$ cat src/rtl/keypad_psswrd_entry.sv
`default_nettype none
// keypad_psswrd_entry (rev 1.0): collects two BCD keypad digits into a held password attempt,
// with clear/enter/invalid-key handling, a one-cycle submit strobe and an inactivity timeout.
module keypad_psswrd_entry #(
   parameter int TIMEOUT_CYCLES = 1000,
   parameter int TO_W           = 10
) (
   input  logic       clk,
   input  logic       rst,
   input  logic       key_valid,
   input  logic [3:0] key_code,
   input  logic       sensor_1,
   output logic [7:0] psswrd_atmpt,
   output logic       try_psswrd,
   output logic [1:0] digit_cnt,
   output logic       entry_timeout,
   output logic       key_err
);

   typedef enum logic [2:0] {
      IDLE    = 3'd0,
      WAIT_D0 = 3'd1,
      WAIT_D1 = 3'd2,
      READY   = 3'd3,
      SUBMIT  = 3'd4
   } state_t;

   localparam logic [TO_W-1:0] TO_LAST   = TO_W'(TIMEOUT_CYCLES - 1);
   localparam logic [3:0]      KEY_CLEAR = 4'hA;
   localparam logic [3:0]      KEY_ENTER = 4'hB;

   state_t          state;
   state_t          state_nxt;
   logic            key_valid_q;
   logic [TO_W-1:0] to_cnt;
   logic [TO_W-1:0] to_cnt_nxt;
   logic [7:0]      atmpt_nxt;
   logic [1:0]      cnt_nxt;
   logic            try_nxt;
   logic            timeout_nxt;
   logic            err_nxt;
   logic            key_ev;
   logic            is_digit;
   logic            is_clear;
   logic            is_enter;

   // One event per press: only the rising edge of the held key level counts.
   assign key_ev   = key_valid & ~key_valid_q;
   assign is_digit = (key_code <= 4'd9);
   assign is_clear = (key_code == KEY_CLEAR);
   assign is_enter = (key_code == KEY_ENTER);

   always_ff @(posedge clk or negedge rst) begin
      if (!rst) begin
         state         <= IDLE;
         key_valid_q   <= 1'b0;
         to_cnt        <= '0;
         psswrd_atmpt  <= 8'h00;
         digit_cnt     <= 2'd0;
         try_psswrd    <= 1'b0;
         entry_timeout <= 1'b0;
         key_err       <= 1'b0;
      end else begin
         state         <= state_nxt;
         key_valid_q   <= key_valid;
         to_cnt        <= to_cnt_nxt;
         psswrd_atmpt  <= atmpt_nxt;
         digit_cnt     <= cnt_nxt;
         try_psswrd    <= try_nxt;
         entry_timeout <= timeout_nxt;
         key_err       <= err_nxt;
      end
   end

   always_comb begin
      state_nxt   = state;
      atmpt_nxt   = psswrd_atmpt;
      cnt_nxt     = digit_cnt;
      try_nxt     = 1'b0;
      timeout_nxt = 1'b0;
      err_nxt     = 1'b0;
      // Counter stays cleared unless a counting state idles without a key event.
      to_cnt_nxt  = '0;

      if (state == IDLE) begin
         atmpt_nxt = 8'h00;
         cnt_nxt   = 2'd0;
         if (sensor_1) begin
            state_nxt = WAIT_D0;
         end
      end else if (!sensor_1) begin
         state_nxt = IDLE;
         atmpt_nxt = 8'h00;
         cnt_nxt   = 2'd0;
      end else begin
         case (state)
            WAIT_D0: begin
               if (key_ev) begin
                  if (is_digit) begin
                     atmpt_nxt = {key_code, 4'h0};
                     cnt_nxt   = 2'd1;
                     state_nxt = WAIT_D1;
                  end else if (is_clear) begin
                     atmpt_nxt = 8'h00;
                  end else begin
                     err_nxt = 1'b1;
                  end
               end
            end

            WAIT_D1: begin
               if (key_ev) begin
                  if (is_digit) begin
                     atmpt_nxt = {psswrd_atmpt[7:4], key_code};
                     cnt_nxt   = 2'd2;
                     state_nxt = READY;
                  end else if (is_clear) begin
                     atmpt_nxt = 8'h00;
                     cnt_nxt   = 2'd0;
                     state_nxt = WAIT_D0;
                  end else begin
                     err_nxt = 1'b1;
                  end
               end else if (to_cnt == TO_LAST) begin
                  atmpt_nxt   = 8'h00;
                  cnt_nxt     = 2'd0;
                  timeout_nxt = 1'b1;
                  state_nxt   = WAIT_D0;
               end else begin
                  to_cnt_nxt = to_cnt + 1'b1;
               end
            end

            READY: begin
               if (key_ev) begin
                  if (is_enter) begin
                     try_nxt   = 1'b1;
                     state_nxt = SUBMIT;
                  end else if (is_clear) begin
                     atmpt_nxt = 8'h00;
                     cnt_nxt   = 2'd0;
                     state_nxt = WAIT_D0;
                  end else begin
                     err_nxt = 1'b1;
                  end
               end else if (to_cnt == TO_LAST) begin
                  atmpt_nxt   = 8'h00;
                  cnt_nxt     = 2'd0;
                  timeout_nxt = 1'b1;
                  state_nxt   = WAIT_D0;
               end else begin
                  to_cnt_nxt = to_cnt + 1'b1;
               end
            end

            SUBMIT: begin
               // The submitted value stays on psswrd_atmpt until the next digit lands.
               cnt_nxt   = 2'd0;
               state_nxt = WAIT_D0;
            end

            default: begin
               atmpt_nxt = 8'h00;
               cnt_nxt   = 2'd0;
               state_nxt = IDLE;
            end
         endcase
      end
   end

endmodule
`default_nettype wire

$ cat config.mk
export PLATFORM = asap7
export DESIGN_NAME = keypad_psswrd_entry
export DESIGN_NICKNAME = d
export VERILOG_FILES = /design/src/rtl/keypad_psswrd_entry.sv
export SDC_FILE = /design/constraint.sdc
export NUM_CORES = 1
export LEC_CHECK = 0
export ABC_AREA = 1
export BUFFER_PORTS_ARGS = -buffer_cell BUFx2_ASAP7_75t_R
export CAP_MARGIN = 15
export CORE_MARGIN = 1.5
export CORE_UTILIZATION = 50
export CORNER = BC
export CTS_CLUSTER_SIZE = 28
export DETAILED_ROUTE_END_ITERATION = 8
export GPL_TIMING_DRIVEN = 0
export PLACE_DENSITY_LB_ADDON = 0.25
export REMOVE_ABC_BUFFERS = 1
export SLEW_MARGIN = 10
export SYNTH_ARGS = -nofsm -noshare
export SYNTH_HDL_FRONTEND = slang
export SYNTH_SLANG_ARGS = --single-unit
$ cat constraint.sdc
# times in ps, capacitances in fF
create_clock -name clk -period 440 [get_ports clk]
set_input_delay 66 -clock clk [delete_from_list [all_inputs] [get_ports clk]]
set_output_delay 66 -clock clk [all_outputs]
set_load 2 [all_outputs]
### Yosys cells after proc, flatten, opt, wreduce, memory -nomap -nowiden

Cells that the tools add are included.

* memory bits (writable): 0
* memories: 0
* input bits: 8
* register bits: 27
* output and inout port bits: 13
* ROM bits: 0
* bits in latches: 0

* muxes and demuxes: 57
* reductions and logical operators: 7
* div/mod/pow operators: 0
* $mul: 0
* add/subtract/negate cells: 1
* bitwise gates (word level): 2
* order comparisons: 1
* shifts and indexed selects: 0
* equal/unequal tests: 13

Operator list (number)
* $mux 8: 10
* $mux 10: 5
* $mux 3: 11
* $pmux 8 s4: 1
* $mux 2: 10
* $mux 1: 17
* $pmux 3 s4: 1
* $add 10x1->10 const B: 1
* $eq 10x10->1 const B: 1
* $ne 5x5->1 const B: 2
* $reduce_and 3->1: 3
* $eq 4x4->1 const B: 2
* $ne 4x4->1 const B: 2
* $eq 3x2->1 const B: 2
* $pmux 2 s3: 1
* $le 4x4->1 const B: 1
* $reduce_and 4->1: 1
* $reduce_or 2->1: 2
* $eq 3x1->1 const B: 1
* $eq 3x3->1 const B: 1
* $logic_not 3->1: 1
* $ne 3x3->1 const B: 1
* $ne 2x2->1 const B: 1
* $pmux 1 s2: 1
* other kinds (2): 2

### Longest topological paths before layout

Gate-level depths: netlist of run 1.

* depth after elaboration: 7
* gate-level depth with buffers: 10
* depth with buffers taken out: 9

### Worst setup path after synthesis of run 1

OpenSTA, ideal clock, no wires.

* kind: input port to flip-flop
* from: in sensor_1
* to: reg psswrd_atmpt[6]
* slack: 234.3 ps
* data required time: 424.8 ps
* path buffers: 1
* arrival: 190.5 ps
* cell stages on the path: 8
* setup time: 15.2 ps
* path through: BUFx3 INVx1 NOR2x2 NAND2x2 NOR2x2 NOR3x2 NAND2x1 OAI21x1

* longest elaborated chain between the ends: 2
* elaborated cells between the ends (all ways): 7

Ends and longest elaborated chain
* start: declaration: RTL line 12 `input logic sensor_1,`
* $ne 5x5->1 (no line) (tied with other cells)
* $reduce_and 4->1 (no line) or $mux 8 (tied branches)
* end signal: assignment: RTL line 67 `psswrd_atmpt <= atmpt_nxt;`
* end: declaration: RTL line 13 `output logic [7:0] psswrd_atmpt,`

Several ways; a longest one is shown, not always the timed one.
A chain may end at the register's enable or synchronous reset.

### Worst setup path in the final report of run 1

* from: reg state[0]
* to: reg psswrd_atmpt[4]

* longest elaborated chain between the ends: 4
* elaborated cells between the ends (all ways): 13

Ends and longest elaborated chain
* start: declaration: RTL line 32 `state_t state;`
* start signal: assignment: RTL line 64 `state <= state_nxt;`
* $eq 3x3->1 (tied with other cells): RTL line 96 `case (state)`
* $pmux 8 s4: RTL line 96
* $mux 8: RTL line 91 `end else if (!sensor_1) begin`
* $mux 8: RTL line 85 `if (state == IDLE) begin`

Several ways; a longest one is shown, not always the timed one.

==> flow_results.org, run 1 <==
** Timing
- Setup repair after global routing missed its margin :: false
- Total Negative Setup Slacks :: 0 ps
- For the pin with the worst max-slew slack, the measured transition is 95.2 ps.
- Post-layout min period :: 221 ps
- Headroom to the max-slew limit came out at 70.2%.
- The number of hold-slack violations in the final timing report is 0.
- The max-slew violation count was 0.
- Period utilization :: 50.2%
- Setup violations remaining at the end of the flow were counted as 0.
- Maximum achievable frequency :: 4.53 GHz
- Post-Route Hold Slack :: 22.2 ps
- On the final layout, the worst clock skew is 4.52 ps.

** Layout
- Cell area after layout :: 33.7 sq um
- Final core utilization :: 58.2%
- Share of cells above drive strength 1 :: 20.7%
- Layout Area Growth over Synthesis :: 14.0%
- 0 antenna diodes ended up in the layout.
- At the end of the flow, the number of nets in the layout was 294.

** Setup path
- Critical path capture point type :: flip-flop
- The critical path is of the reg -> reg type.
- Arrival time at the worst endpoint :: 250 ps
- The most numerous cell type found on the critical path is NAND2x1.
- Along the worst path, the maximum fanout reaches 8.
- For this run, the slowest stage of the critical path takes 71 ps.
- Among all stages on the critical path, the largest delay is contributed by DFFASRHQNx1.
- STA classifies the critical path startpoint as a flip-flop.
- Crit path cell chain :: INVx4 -> NAND2x1 -> NOR2x2 -> NAND2x1 -> OAI21x1 -> NOR3x2 -> INVx4 -> NAND2x1 -> OAI21x1
- STA puts the critical path data required time at 469 ps.

** Yosys
- Counting every instance in the synthesized netlist gives 238.
- Dividing the synthesized area by the synthesized cell count gives 0.124 sq um.
- Sorting the synthesized cells by area gives the leading types as DFFASRHQNx1 35%, NAND2x1 12%, OAI21x1 11%.
- Flip-flop and latch count after synthesis :: 27
- Sequential cells were found to cover 34.6% of the synthesized design area.
- Fraction of synthesized cell area taken by the top area cell type :: 34.6%
- Total number of yosys warnings :: 1
- Synthesis instantiated 25 different standard cells from the library.
- The mapped netlist covers 29.6 sq um.
- Summed over all instances, the cell type with the most area after synthesis is DFFASRHQNx1.

** Floorplanning
- Area of the core :: 58.0 sq um
- From left edge to right edge, the die measures 10.7 microns.
- The initialized floorplan defines 28 standard-cell rows.
- Height of the die :: 10.7 microns
- Once the floorplan was initialized, standard cells occupied 51.0% of the core.
- Die Area :: 114 sq um
- I/O pin count :: 21

** Worst hold path
- Class of the tightest hold or removal check :: in -> reg

** Clocking
- H-tree Lvls :: 1
- CTS saw 27 sinks.
- Cell at the root of the clock tree :: BUFx2
- In this run, post-CTS hold repair placed 0 buffers.
- Maximum root-to-sink buffer count :: 2
- Number of buffers added for setup after CTS :: 0
- TritonCTS Buffers :: 3
- Gates resized during post-CTS repair numbered 0.
- After clock tree synthesis, the clock-pin slew on the worst setup and hold paths is 37 ps.
- CTS tree :: built
- Source-to-sink clock delay at the later pin of the worst-skew pair :: 40 ps

** Detailed routing
- Once detail routing completed, the nets flagged for antenna violations numbered 0.
- After detailed routing, the total wire length is 507 microns.
- M2 layer wirelength in the final routing :: 216 microns
- Detailed routing placed a total of 248 microns of wire on M3.
- After detailed routing, the average wire length per cell comes to 1.49 microns.
- First-pass iteration count of the detailed router :: 2
- In this run, the number of DRC markers left after iteration 0 of detailed routing was 56.
- Count of unresolved DRC violations after routing :: 0
- Sum of M4 wire segment lengths after detailed routing :: 28 microns
- Post-DR vias/cell :: 6.05
- Detailed-route via count :: 2062

** Global routing
- Global routing used 5.91% of the available tracks.
- The first global-routing pass estimated 881 microns of wire.
- Grt ovf :: 0
- Largest net degree at the start of global routing :: 28
- Vias in the first global route :: 1994

** Pwr
- In this run the static leakage power is 16.6 nW.
- Dividing total power by cell area gives a power density of 7660 nW/um^2.
- Worst IR drop on VDD :: 0.00206 V
- After layout, the design draws a total of 0.258 mW.

** Flow run
- Across the run, the number of max-cap violations was 0.

** Place
- Post-DP Area :: 33.4 sq um
- In this run the tool buffered the top-level ports with 20 buffer cells.
- Routability-driven placement finished with a final weighted congestion of 0.522.
- DP HPWL :: 410 microns

** Run status
- Status :: completed
report_power, final:
group          internal, mW  switching (mW)  total [mW]
logic                0.0477          0.0968       0.144
clock network        0.0111          0.0307      0.0418
registers            0.0628         0.00939      0.0721
total                 0.122           0.137       0.258
sequential cells by signal, indices dropped and copies added, names as in the netlist:
register / cells
digit_cnt: 2
entry_timeout: 1
key_err: 1
key_valid_q: 1
psswrd_atmpt: 8
state: 3
to_cnt: 10
try_psswrd: 1
through the flow:
step	setup slack, ps	cells
final	219	341
after CTS	220	341
after global routing	213	341
after floorplan	235	261
after detailed placement	200	337
after global placement	200	337
cell type report:
| type | count | area [sq um] |
|---|---|---|
| flip-flops and latches | 27 | 10.2 |
| clock buffers | 3 | 0.219 |
| clock inverters | 1 | 0.0875 |
| repair buffers | 20 | 1.46 |
| well taps | 56 | 1.63 |
| inverters | 42 | 2.00 |
| fillers | 344 | 24.2 |
| multi-input cells | 165 | 16.9 |
| tie cells | 27 | 1.18 |
critical path, delay by kind of cell (launching register included):
family / cells / cell delay [ps]
AOI/OAI and AO/OA: 2 / 28
and+or+nand+nor: 5 / 77
buffers and inverters: 2 / 30
DFF: 1 / 71
cell usage in the layout (no fill, tap or decap), drive strengths merged:
cell	count
OR4	2
INV	43
OA211	1
AND4	2
NOR3	5
NAND3	3
OR2	3
OA21	7
AOI21	11
AND2	8
AO21	10
TIEHI	27
XOR2	1
OAI21	27
BUF	23
DFFASRHQN	27
AND3	14
NAND2	45
NOR2	26
Yosys cell counts (all sizes together):
cell / number
NOR2: 26
NOR3: 5
TIEHI: 1
AOI21: 11
OR4: 2
AND4: 2
AND2: 8
OR2: 3
OAI21: 27
INV: 42
NAND2: 45
AND3: 14
DFFASRHQN: 27
NAND3: 3
OA21: 7
BUF: 3
OA211: 1
XOR2: 1
AO21: 10
logic make-up (layout without fill, tap and decap cells):
family	count (synthesis)	count (layout)	share of synthesized area, %
flops	27	27	34.6
other cells	1	27	0.148
buf+inv	45	66	8.03
xor+xnor	1	1	0.542
simple gates	108	108	35.9
compound gates	56	56	20.7
per-layer routing:
| metal | vias up | part of all wire, % | track usage [%] |
|---|---|---|---|
| M1 | 820 | - | - |
| M2 | 1144 | 43 | 14.3 |
| M3 | 78 | 49 | 11.5 |
| M4 | 20 | 5.5 | 1.33 |
| M5 | 0 | 2.8 | 1.67 |
| M6 | 0 | 0 | 0 |
| M7 | - | 0 | 0 |
worst paths after layout:
kind,startpoint,endpoint,slack (ps),cells after the start
max,state[0],psswrd_atmpt[4],219,9
min,key_valid,key_valid_q,22,1
max reg2reg,state[0],psswrd_atmpt[4],219,9
min reg2reg,digit_cnt[0],digit_cnt[0],39,1
max in group asynchronous,rst,psswrd_atmpt[3],381,1
min in group asynchronous,rst,key_valid_q,30,1
(Power assumes the default switching activity.)
==> inputs of run 2 (changes only) <==
Clock period 440 ps to 212 ps, I/O delays scaled along.
==> run 2 against run 1 <==
Net effect: combinational power up 140%; flip-flop and latch count unchanged; sequential share of layout area down 0.99 points; largest power group unchanged; cell count up 2.9%; critical path type unchanged; critical path depth unchanged; via count up 1.6%; power up 120%; sequential power up 98%; utilization up 2.0 points; clock skew up 0.060 ps.
==> flow_results.org, run 2 (synthesis gave the netlist of run 1 again) <==
** Timing
- Post-layout min period :: 202 ps (-18.5 ps)
- The post-layout worst setup margin is 9.66 ps (-209 ps).
- Maximum achievable frequency :: 4.94 GHz (+9.1%)
- Setup-violating endpoint count in the final report :: 0 (unchanged)
- The number of hold-slack violations in the final timing report is 0 (unchanged).
- Total Negative Setup Slacks :: 0 ps (unchanged)
- The transition time at the pin with the least slew margin was 94.8 ps (-0.408 ps).
- Slew headroom :: 70.4% (+0.13 points)
- Setup repair after global routing missed its margin :: false
- The max-slew violation count came to 0 (unchanged).
- The final period utilization was 95.4% (+45 points).
- Post-Route Hold Slack :: 7.55 ps (-14.6 ps)
- The worst clock skew on the final layout came to 4.58 ps (+0.0597 ps).

** Floorplanning
- I/O pin count :: 21 (unchanged)
- The total die area is 114 sq um (unchanged).
- Width of the chip :: 10.7 microns (unchanged)
- The area of the core came to 58.0 sq um (unchanged).
- Site row count :: 28 (unchanged)
- Effective utilization at floorplan :: 51.0% (unchanged)
- Height of the die :: 10.7 microns (unchanged)

** Setup path
- Crit path cell chain :: INVx4 -> NAND2x1 -> NOR2x2 -> NAND2x1 -> OAI21x1 -> NOR3x2 -> INVx4 -> NAND2x1 -> OAI21x1
- The biggest fanout along the worst timing path came to 8 (unchanged).
- Critical path class :: reg -> reg
- STA classifies the critical path startpoint as a flip-flop.
- R2R Setup Slk :: 10 ps (-209 ps)
- Stage delay of the slowest cell on the critical path :: 59 ps (-12 ps)
- Arrival time at the worst endpoint :: 232 ps (-18 ps)
- Critical Path Start :: state[0]
- In this run the critical register-to-register path is launched from state[0].
- Reg2reg end :: psswrd_atmpt[4]
- Critical path capture point type :: flip-flop
- Setup crit end :: psswrd_atmpt[4]
- The data required time of the critical path is 241 ps (-228 ps).
- Top cell by count, worst path :: NAND2x1
- The largest individual stage delay along the critical path comes from the cell DFFASRHQNx1.
- The depth of the worst register-to-register path came to 9 (unchanged).

** Pwr
- The maximum vdd drop came to 0.00434 V (+110%).
- The areal power density over the cells is 16400 nW/um^2 (+110%).
- The static leakage is 17.7 nW (+6.9%).
- The portion of total power attributed to the clock network came to 15.2% (-1.0 points).
- Net Sw Power :: 0.292 mW (+110%)
- Post-route total power :: 0.573 mW (+120%)
- The power share of the combinational group is 59.9% (+4.0 points).
- The part of the power in registers came to 24.9% (-3.0 points).
- The proportion of total power due to net switching came to 51.0% (-1.9 points).
- Internal power :: 0.280 mW (+130%)

** Layout
- Share of cells above drive strength 1 :: 24.4% (+3.7 points)
- The final instance area was 34.9 sq um (+3.4%).
- The post-layout instance count excluding filler cells came to 351 (+2.9%).
- More flip-flops sit in one register than any other, and that register is to_cnt.
- Diodes inserted :: 0 (unchanged)
- The number of nets in the finished design came to 304 (+3.4%).
- Final core utilization :: 60.2% (+2.0 points)
- The flip-flop count of the largest register after layout is 10 (unchanged).
- The largest registers in the layout are to_cnt x10, psswrd_atmpt x8, state x3.
- Layout Area Growth over Synthesis :: 17.9%
- The library cell used most frequently in the layout, excluding fill and tap cells, is NAND2x1.
- In the layout the commonest cells are 40 x NAND2x1, 35 x INVx1, 27 x OAI21x1, 27 x DFFASRHQNx1, 27 x TIEHIx1.

** Detailed routing
- The wire length per cell after detailed routing was 1.47 microns (-0.93%).
- The number of DRC markers in iteration 0 was 44 (-21%).
- Detailed-route via count :: 2096 (+1.6%)
- Total detailed-routing wirelength :: 517 microns (+2.0%)
- Post-DR vias/cell :: 5.97 (-1.2%)
- Count of unresolved DRC violations after routing :: 0 (unchanged)
- The remaining number of nets flagged by the antenna check after routing is 0 (unchanged).
- First-pass iteration count of the detailed router :: 2 (unchanged)

** Clocking
- H-tree Lvls :: 1 (unchanged)
- Cell at the root of the clock tree :: BUFx2
- Maximum root-to-sink buffer count :: 2 (unchanged)
- Source-to-sink clock delay at the later pin of the worst-skew pair :: 40 ps (about the same)
- The number of buffers inserted during clock tree synthesis came to 3 (unchanged).
- The clock sink count came to 27 (unchanged).
- CTS tree :: built
- Clock slew at reported path FFs :: 37 ps (about the same)

** Place
- GP Congestion :: 0.522 (unchanged)
- The number of cells in the design after placement was 337 (unchanged).
- Post-DP Area :: 33.4 sq um (unchanged)
- The number of port buffers was 20 (unchanged).
- The worst slack after detailed placement was -3.77 ps (-204 ps).
- DP HPWL :: 410 microns (unchanged)

** Flow run
- Max-cap violation count :: 0 (unchanged)

** Worst hold path
- The min-delay analysis places its worst path in the category in -> async.

** Global routing
- Largest net degree at the start of global routing :: 28 (unchanged)
- Grt ovf :: 0 (unchanged)
- The global-route wire length before repair is 894 microns (+1.5%).
- The global-route total usage across every layer is 6.00% (+0.088 points).
- The via count of the first global-routing pass was 2030 (+1.8%).

** Run status
- Status :: completed
-- run 2: critical path: cells and delay by family (launching register included) --
family	cells	cell delay [ps]
and+or+nand+nor	5	75
DFF	1	59
AOI/OAI and AO/OA	2	28
buffers and inverters	2	27
-- run 2: cell type report --
class / instances / area [sq um]
timing repair buffer: 30 / 2.35
tap: 56 / 1.63
multi-input combinational: 165 / 17.2
sequential: 27 / 10.2
tie: 27 / 1.18
clock inverter: 1 / 0.0875
clock buffer: 3 / 0.219
fill: 342 / 23.1
inverter: 42 / 2.00
-- run 2: what timing repair did --
action,CTS,global route
hold buffers,2,1
hold endpoints to repair,1,3
gates resized for setup,0,3
setup buffers,4,3
setup endpoints to repair,8,9
pin swaps,0,2
-- run 2: power groups by stage --
| stage | clock (mW) | sequential [mW] | combinational [mW] |
|---|---|---|---|
| after floorplan | 0 | 0.152 | 0.262 |
| after global placement | 0 | 0.154 | 0.298 |
| after detailed placement | 0 | 0.154 | 0.299 |
| after CTS | 0.0889 | 0.143 | 0.329 |
| after global routing | 0.0932 | 0.143 | 0.358 |
| final | 0.0869 | 0.143 | 0.343 |
-- run 2: worst min path at each step --
stage                    from         endpoint  depth (start not counted)
floorplan                 rst     digit_cnt[0]                          0
global placement    key_valid      key_valid_q                          1
detailed placement  key_valid      key_valid_q                          1
CTS                       rst       try_psswrd                          1
global route         sensor_1  psswrd_atmpt[7]                          3
finish                    rst      key_valid_q                          2
-- run 2: routing by layer --
layer / vias up / global-route usage [%] / wire length [microns] / part of all wire, %
M4: 20 / 1.33 / 29 / 5.6
M5: 0 / 1.67 / 14 / 2.7
M6: 0 / 0 / 0 / 0
M3: 79 / 11.8 / 256 / 50
M1: 839 / - / - / -
M2: 1158 / 14.4 / 216 / 42
M7: - / 0 / 0 / 0
==> inputs of run 3 (changes only) <==
Settings changed: CTS_BUF_LIST set to BUFx4_ASAP7_75t_R BUFx8_ASAP7_75t_R.
==> run 3 against run 2 <==
Net effect: the run now ends with hold timing unresolved; non-clock buffer count fell by 2; count of clock-buffer cells in the layout did not move; via count rose by 0.24%; design area fell by 0.42%; setup slack got worse by 2.1 ps; power rose by 2.0%.
==> flow_results.org, run 3 (synthesis gave the netlist of run 1 again) <==
** Run status
- The run finished, with violations left.
- The final reports fail on hold timing.

** Timing
- The final period utilization is 96.4% (+0.99 points).
- Slew headroom :: 70.7% (+0.37 points)
- The number of hold-slack violations in the final timing report was 7 (+7).
- The transition time at the pin with the least slew margin was 93.6 ps (-1.18 ps).
- The final period demand of the worst path came to 204 ps (+2.09 ps).
- Max Slew Vio Count :: 0 (unchanged)
- The worst hold slack across all endpoints came to -2.73 ps (-10.3 ps).
- The post-route setup TNS came to 0 ps (unchanged).
- Setup repair after global routing missed its margin :: false
- Clock tree skew after final layout :: 3.62 ps (-0.961 ps)
- Setup-violating endpoint count in the final report :: 0 (unchanged)
- Maximum achievable frequency :: 4.89 GHz (-1.0%)

** Setup path
- The startpoint identified for the worst register-to-register timing path is to_cnt[0].
- The biggest fanout along the worst timing path came to 7 (-1).
- The critical path is of the reg -> reg type.
- R2R Setup Slk :: 8 ps (-2 ps)
- Tracing the worst setup path back leads to its startpoint at to_cnt[0].
- Worst Setup Start Kind :: flip-flop
- The data arrival time of the critical path is 237 ps (+5 ps).
- Critical path capture point type :: flip-flop
- The data required time of the critical path was 244 ps (+3 ps).
- Worst reg-to-reg path cell count :: 7 (-2)
- The worst register-to-register path ends at to_cnt[6].

** Place
- Buffers added on ports :: 20 (unchanged)
- DP HPWL :: 410 microns (unchanged)
- The final weighted congestion of routability-driven global placement came to 0.522 (unchanged).
- The number of cells in the design after placement came to 337 (unchanged).

** Clocking
- Source-to-sink clock delay at the later pin of the worst-skew pair :: 43 ps (+2 ps)
- The deepest level of the CTS H-tree came to 1 (unchanged).
- Maximum root-to-sink buffer count :: 2 (unchanged)
- The clock sink count came to 27 (unchanged).
- TritonCTS Buffers :: 3 (unchanged)
- The root buffer cell chosen for the clock tree is BUFx4.
- TritonCTS built the clock tree.
- Clock slew at reported path FFs :: 24 ps (-14 ps)

** Detailed routing
- Sum of M4 wire segment lengths after detailed routing :: 34 microns (+17%)
- Routed wire per std cell :: 1.47 microns (about the same)
- Count of unresolved DRC violations after routing :: 0 (unchanged)
- The total via count after detailed routing is 2101 (+0.24%).
- The wire length after detailed routing was 514 microns (-0.58%).
- Post-DR vias/cell :: 6.02 (+0.81%)
- DRC violation total after the first TritonRoute iteration :: 44 (unchanged)
- M2 layer wirelength in the final routing :: 209 microns (-3.2%)
- M3 WL post-DR :: 257 microns (+0.39%)
- First-pass iteration count of the detailed router :: 2 (unchanged)
- The remaining number of nets flagged by the antenna check after routing was 0 (unchanged).

** Layout
- The post-layout instance count excluding filler cells is 349 (-0.57%).
- The library cells used most frequently in the layout, excluding fill and tap cells, are 40 x NAND2x1, 35 x INVx1, 27 x OAI21x1, 27 x DFFASRHQNx1, 27 x TIEHIx1.
- Final core utilization :: 59.9% (-0.25 points)
- Most common cell after layout, fill and taps aside :: NAND2x1
- Diodes inserted :: 0 (unchanged)
- Share of cells above drive strength 1 :: 23.9% (-0.52 points)
- Relative to the synthesized area, the layout overhead comes to 17.4%.
- Top flop regs :: to_cnt x10, psswrd_atmpt x8, state x3
- More flip-flops sit in one register than any other, and that register is to_cnt.
- Net count, final :: 302 (-0.66%)
- Max reg flops :: 10 (unchanged)

** Floorplanning
- Width of the chip :: 10.7 microns (unchanged)
- The total die area was 114 sq um (unchanged).
- The standard-cell row count came to 28 (unchanged).
- Effective utilization at floorplan :: 51.0% (unchanged)
- The area of the core is 58.0 sq um (unchanged).
- The top-level port count came to 21 (unchanged).
- Height of the die :: 10.7 microns (unchanged)

** Global routing
- GRT Overall Usage :: 5.95% (-0.050 points)
- First-pass GRT wire length :: 892 microns (-0.22%)
- The via count of the first global-routing pass came to 2020 (-0.49%).
- The total congestion overflow after global routing was 0 (unchanged).
- Largest net degree at the start of global routing :: 28 (unchanged)

** Worst hold path
- Class of the tightest hold or removal check :: in -> async

** Flow run
- The max-cap check violation count was 0 (unchanged).

** Pwr
- Power per standard cell area :: 16800 nW/um^2 (+2.4%)
- The maximum vdd drop was 0.00523 V (+21%).
- Leakage power summed over all cells :: 17.6 nW (-0.62%)
-- run 3: cell types whose count changed in the layout (fill, tap and decap cells not counted), sizes merged --
cell / delta
BUF: -2
-- run 3: how the worst max path moves through the flow --
stage	end	depth (start not counted)
global placement	psswrd_atmpt[5]	9
finish	to_cnt[6]	7
CTS	psswrd_atmpt[6]	7
detailed placement	psswrd_atmpt[4]	9
floorplan	psswrd_atmpt[6]	9
global route	to_cnt[6]	7
-- run 3: repair_timing --
action | in CTS | in global routing
setup buffers | 2 | 4
pin swaps | 1 | 2
hold buffers | 2 | 0
resized for setup | 0 | 3
hold endpoints to repair | 1 | 0
endpoints found under the setup margin | 7 | 9
-- run 3: metrics by stage --
stage / total power, mW / area (sq um) / setup WS, ps
after floorplan: 0.414 / 30.3 / 11.8
after global placement: 0.452 / 33.4 / -2.39
after detailed placement: 0.453 / 33.4 / -3.77
after CTS: 0.572 / 34.2 / 0.0397
after global routing: 0.607 / 34.7 / 0.237
final: 0.584 / 34.7 / 7.56
-- run 3: metal layers --
metal / track usage (%) / vias up / share of wire (%)
M1: - / 836 / -
M2: 14.4 / 1149 / 41
M3: 11.7 / 98 / 50
M4: 1.33 / 18 / 6.6
M5: 1.45 / 0 / 2.5
M6: 0 / 0 / 0
M7: 0 / - / 0
-- run 3: critical path, cell delays in order (launching register included) --
cell and delay (ps):
DFFASRHQNx1 52, NOR2x1 21, NAND3x1 31, NOR2x1 26, NOR2x2 20, INVx2 14
AO21x1 19, NOR2x1 8
-- run 3: cell type report --
type	count	area, sq um
Clock inverter	1	0.0875
Inverter	42	2.00
Fill cell	339	23.2
Timing Repair Buffer	28	2.19
Multi-Input combinational cell	165	17.1
Sequential cell	27	10.2
Clock buffer	3	0.306
Tap cell	56	1.63
Tie cell	27	1.18
-- run 3: power by group --
part           internal, mW  total, mW  leakage, nW  switching (mW)
sequential            0.130      0.144         2.73          0.0134
combinational         0.123      0.340         14.6           0.216
clock                0.0375      0.101        0.294          0.0635
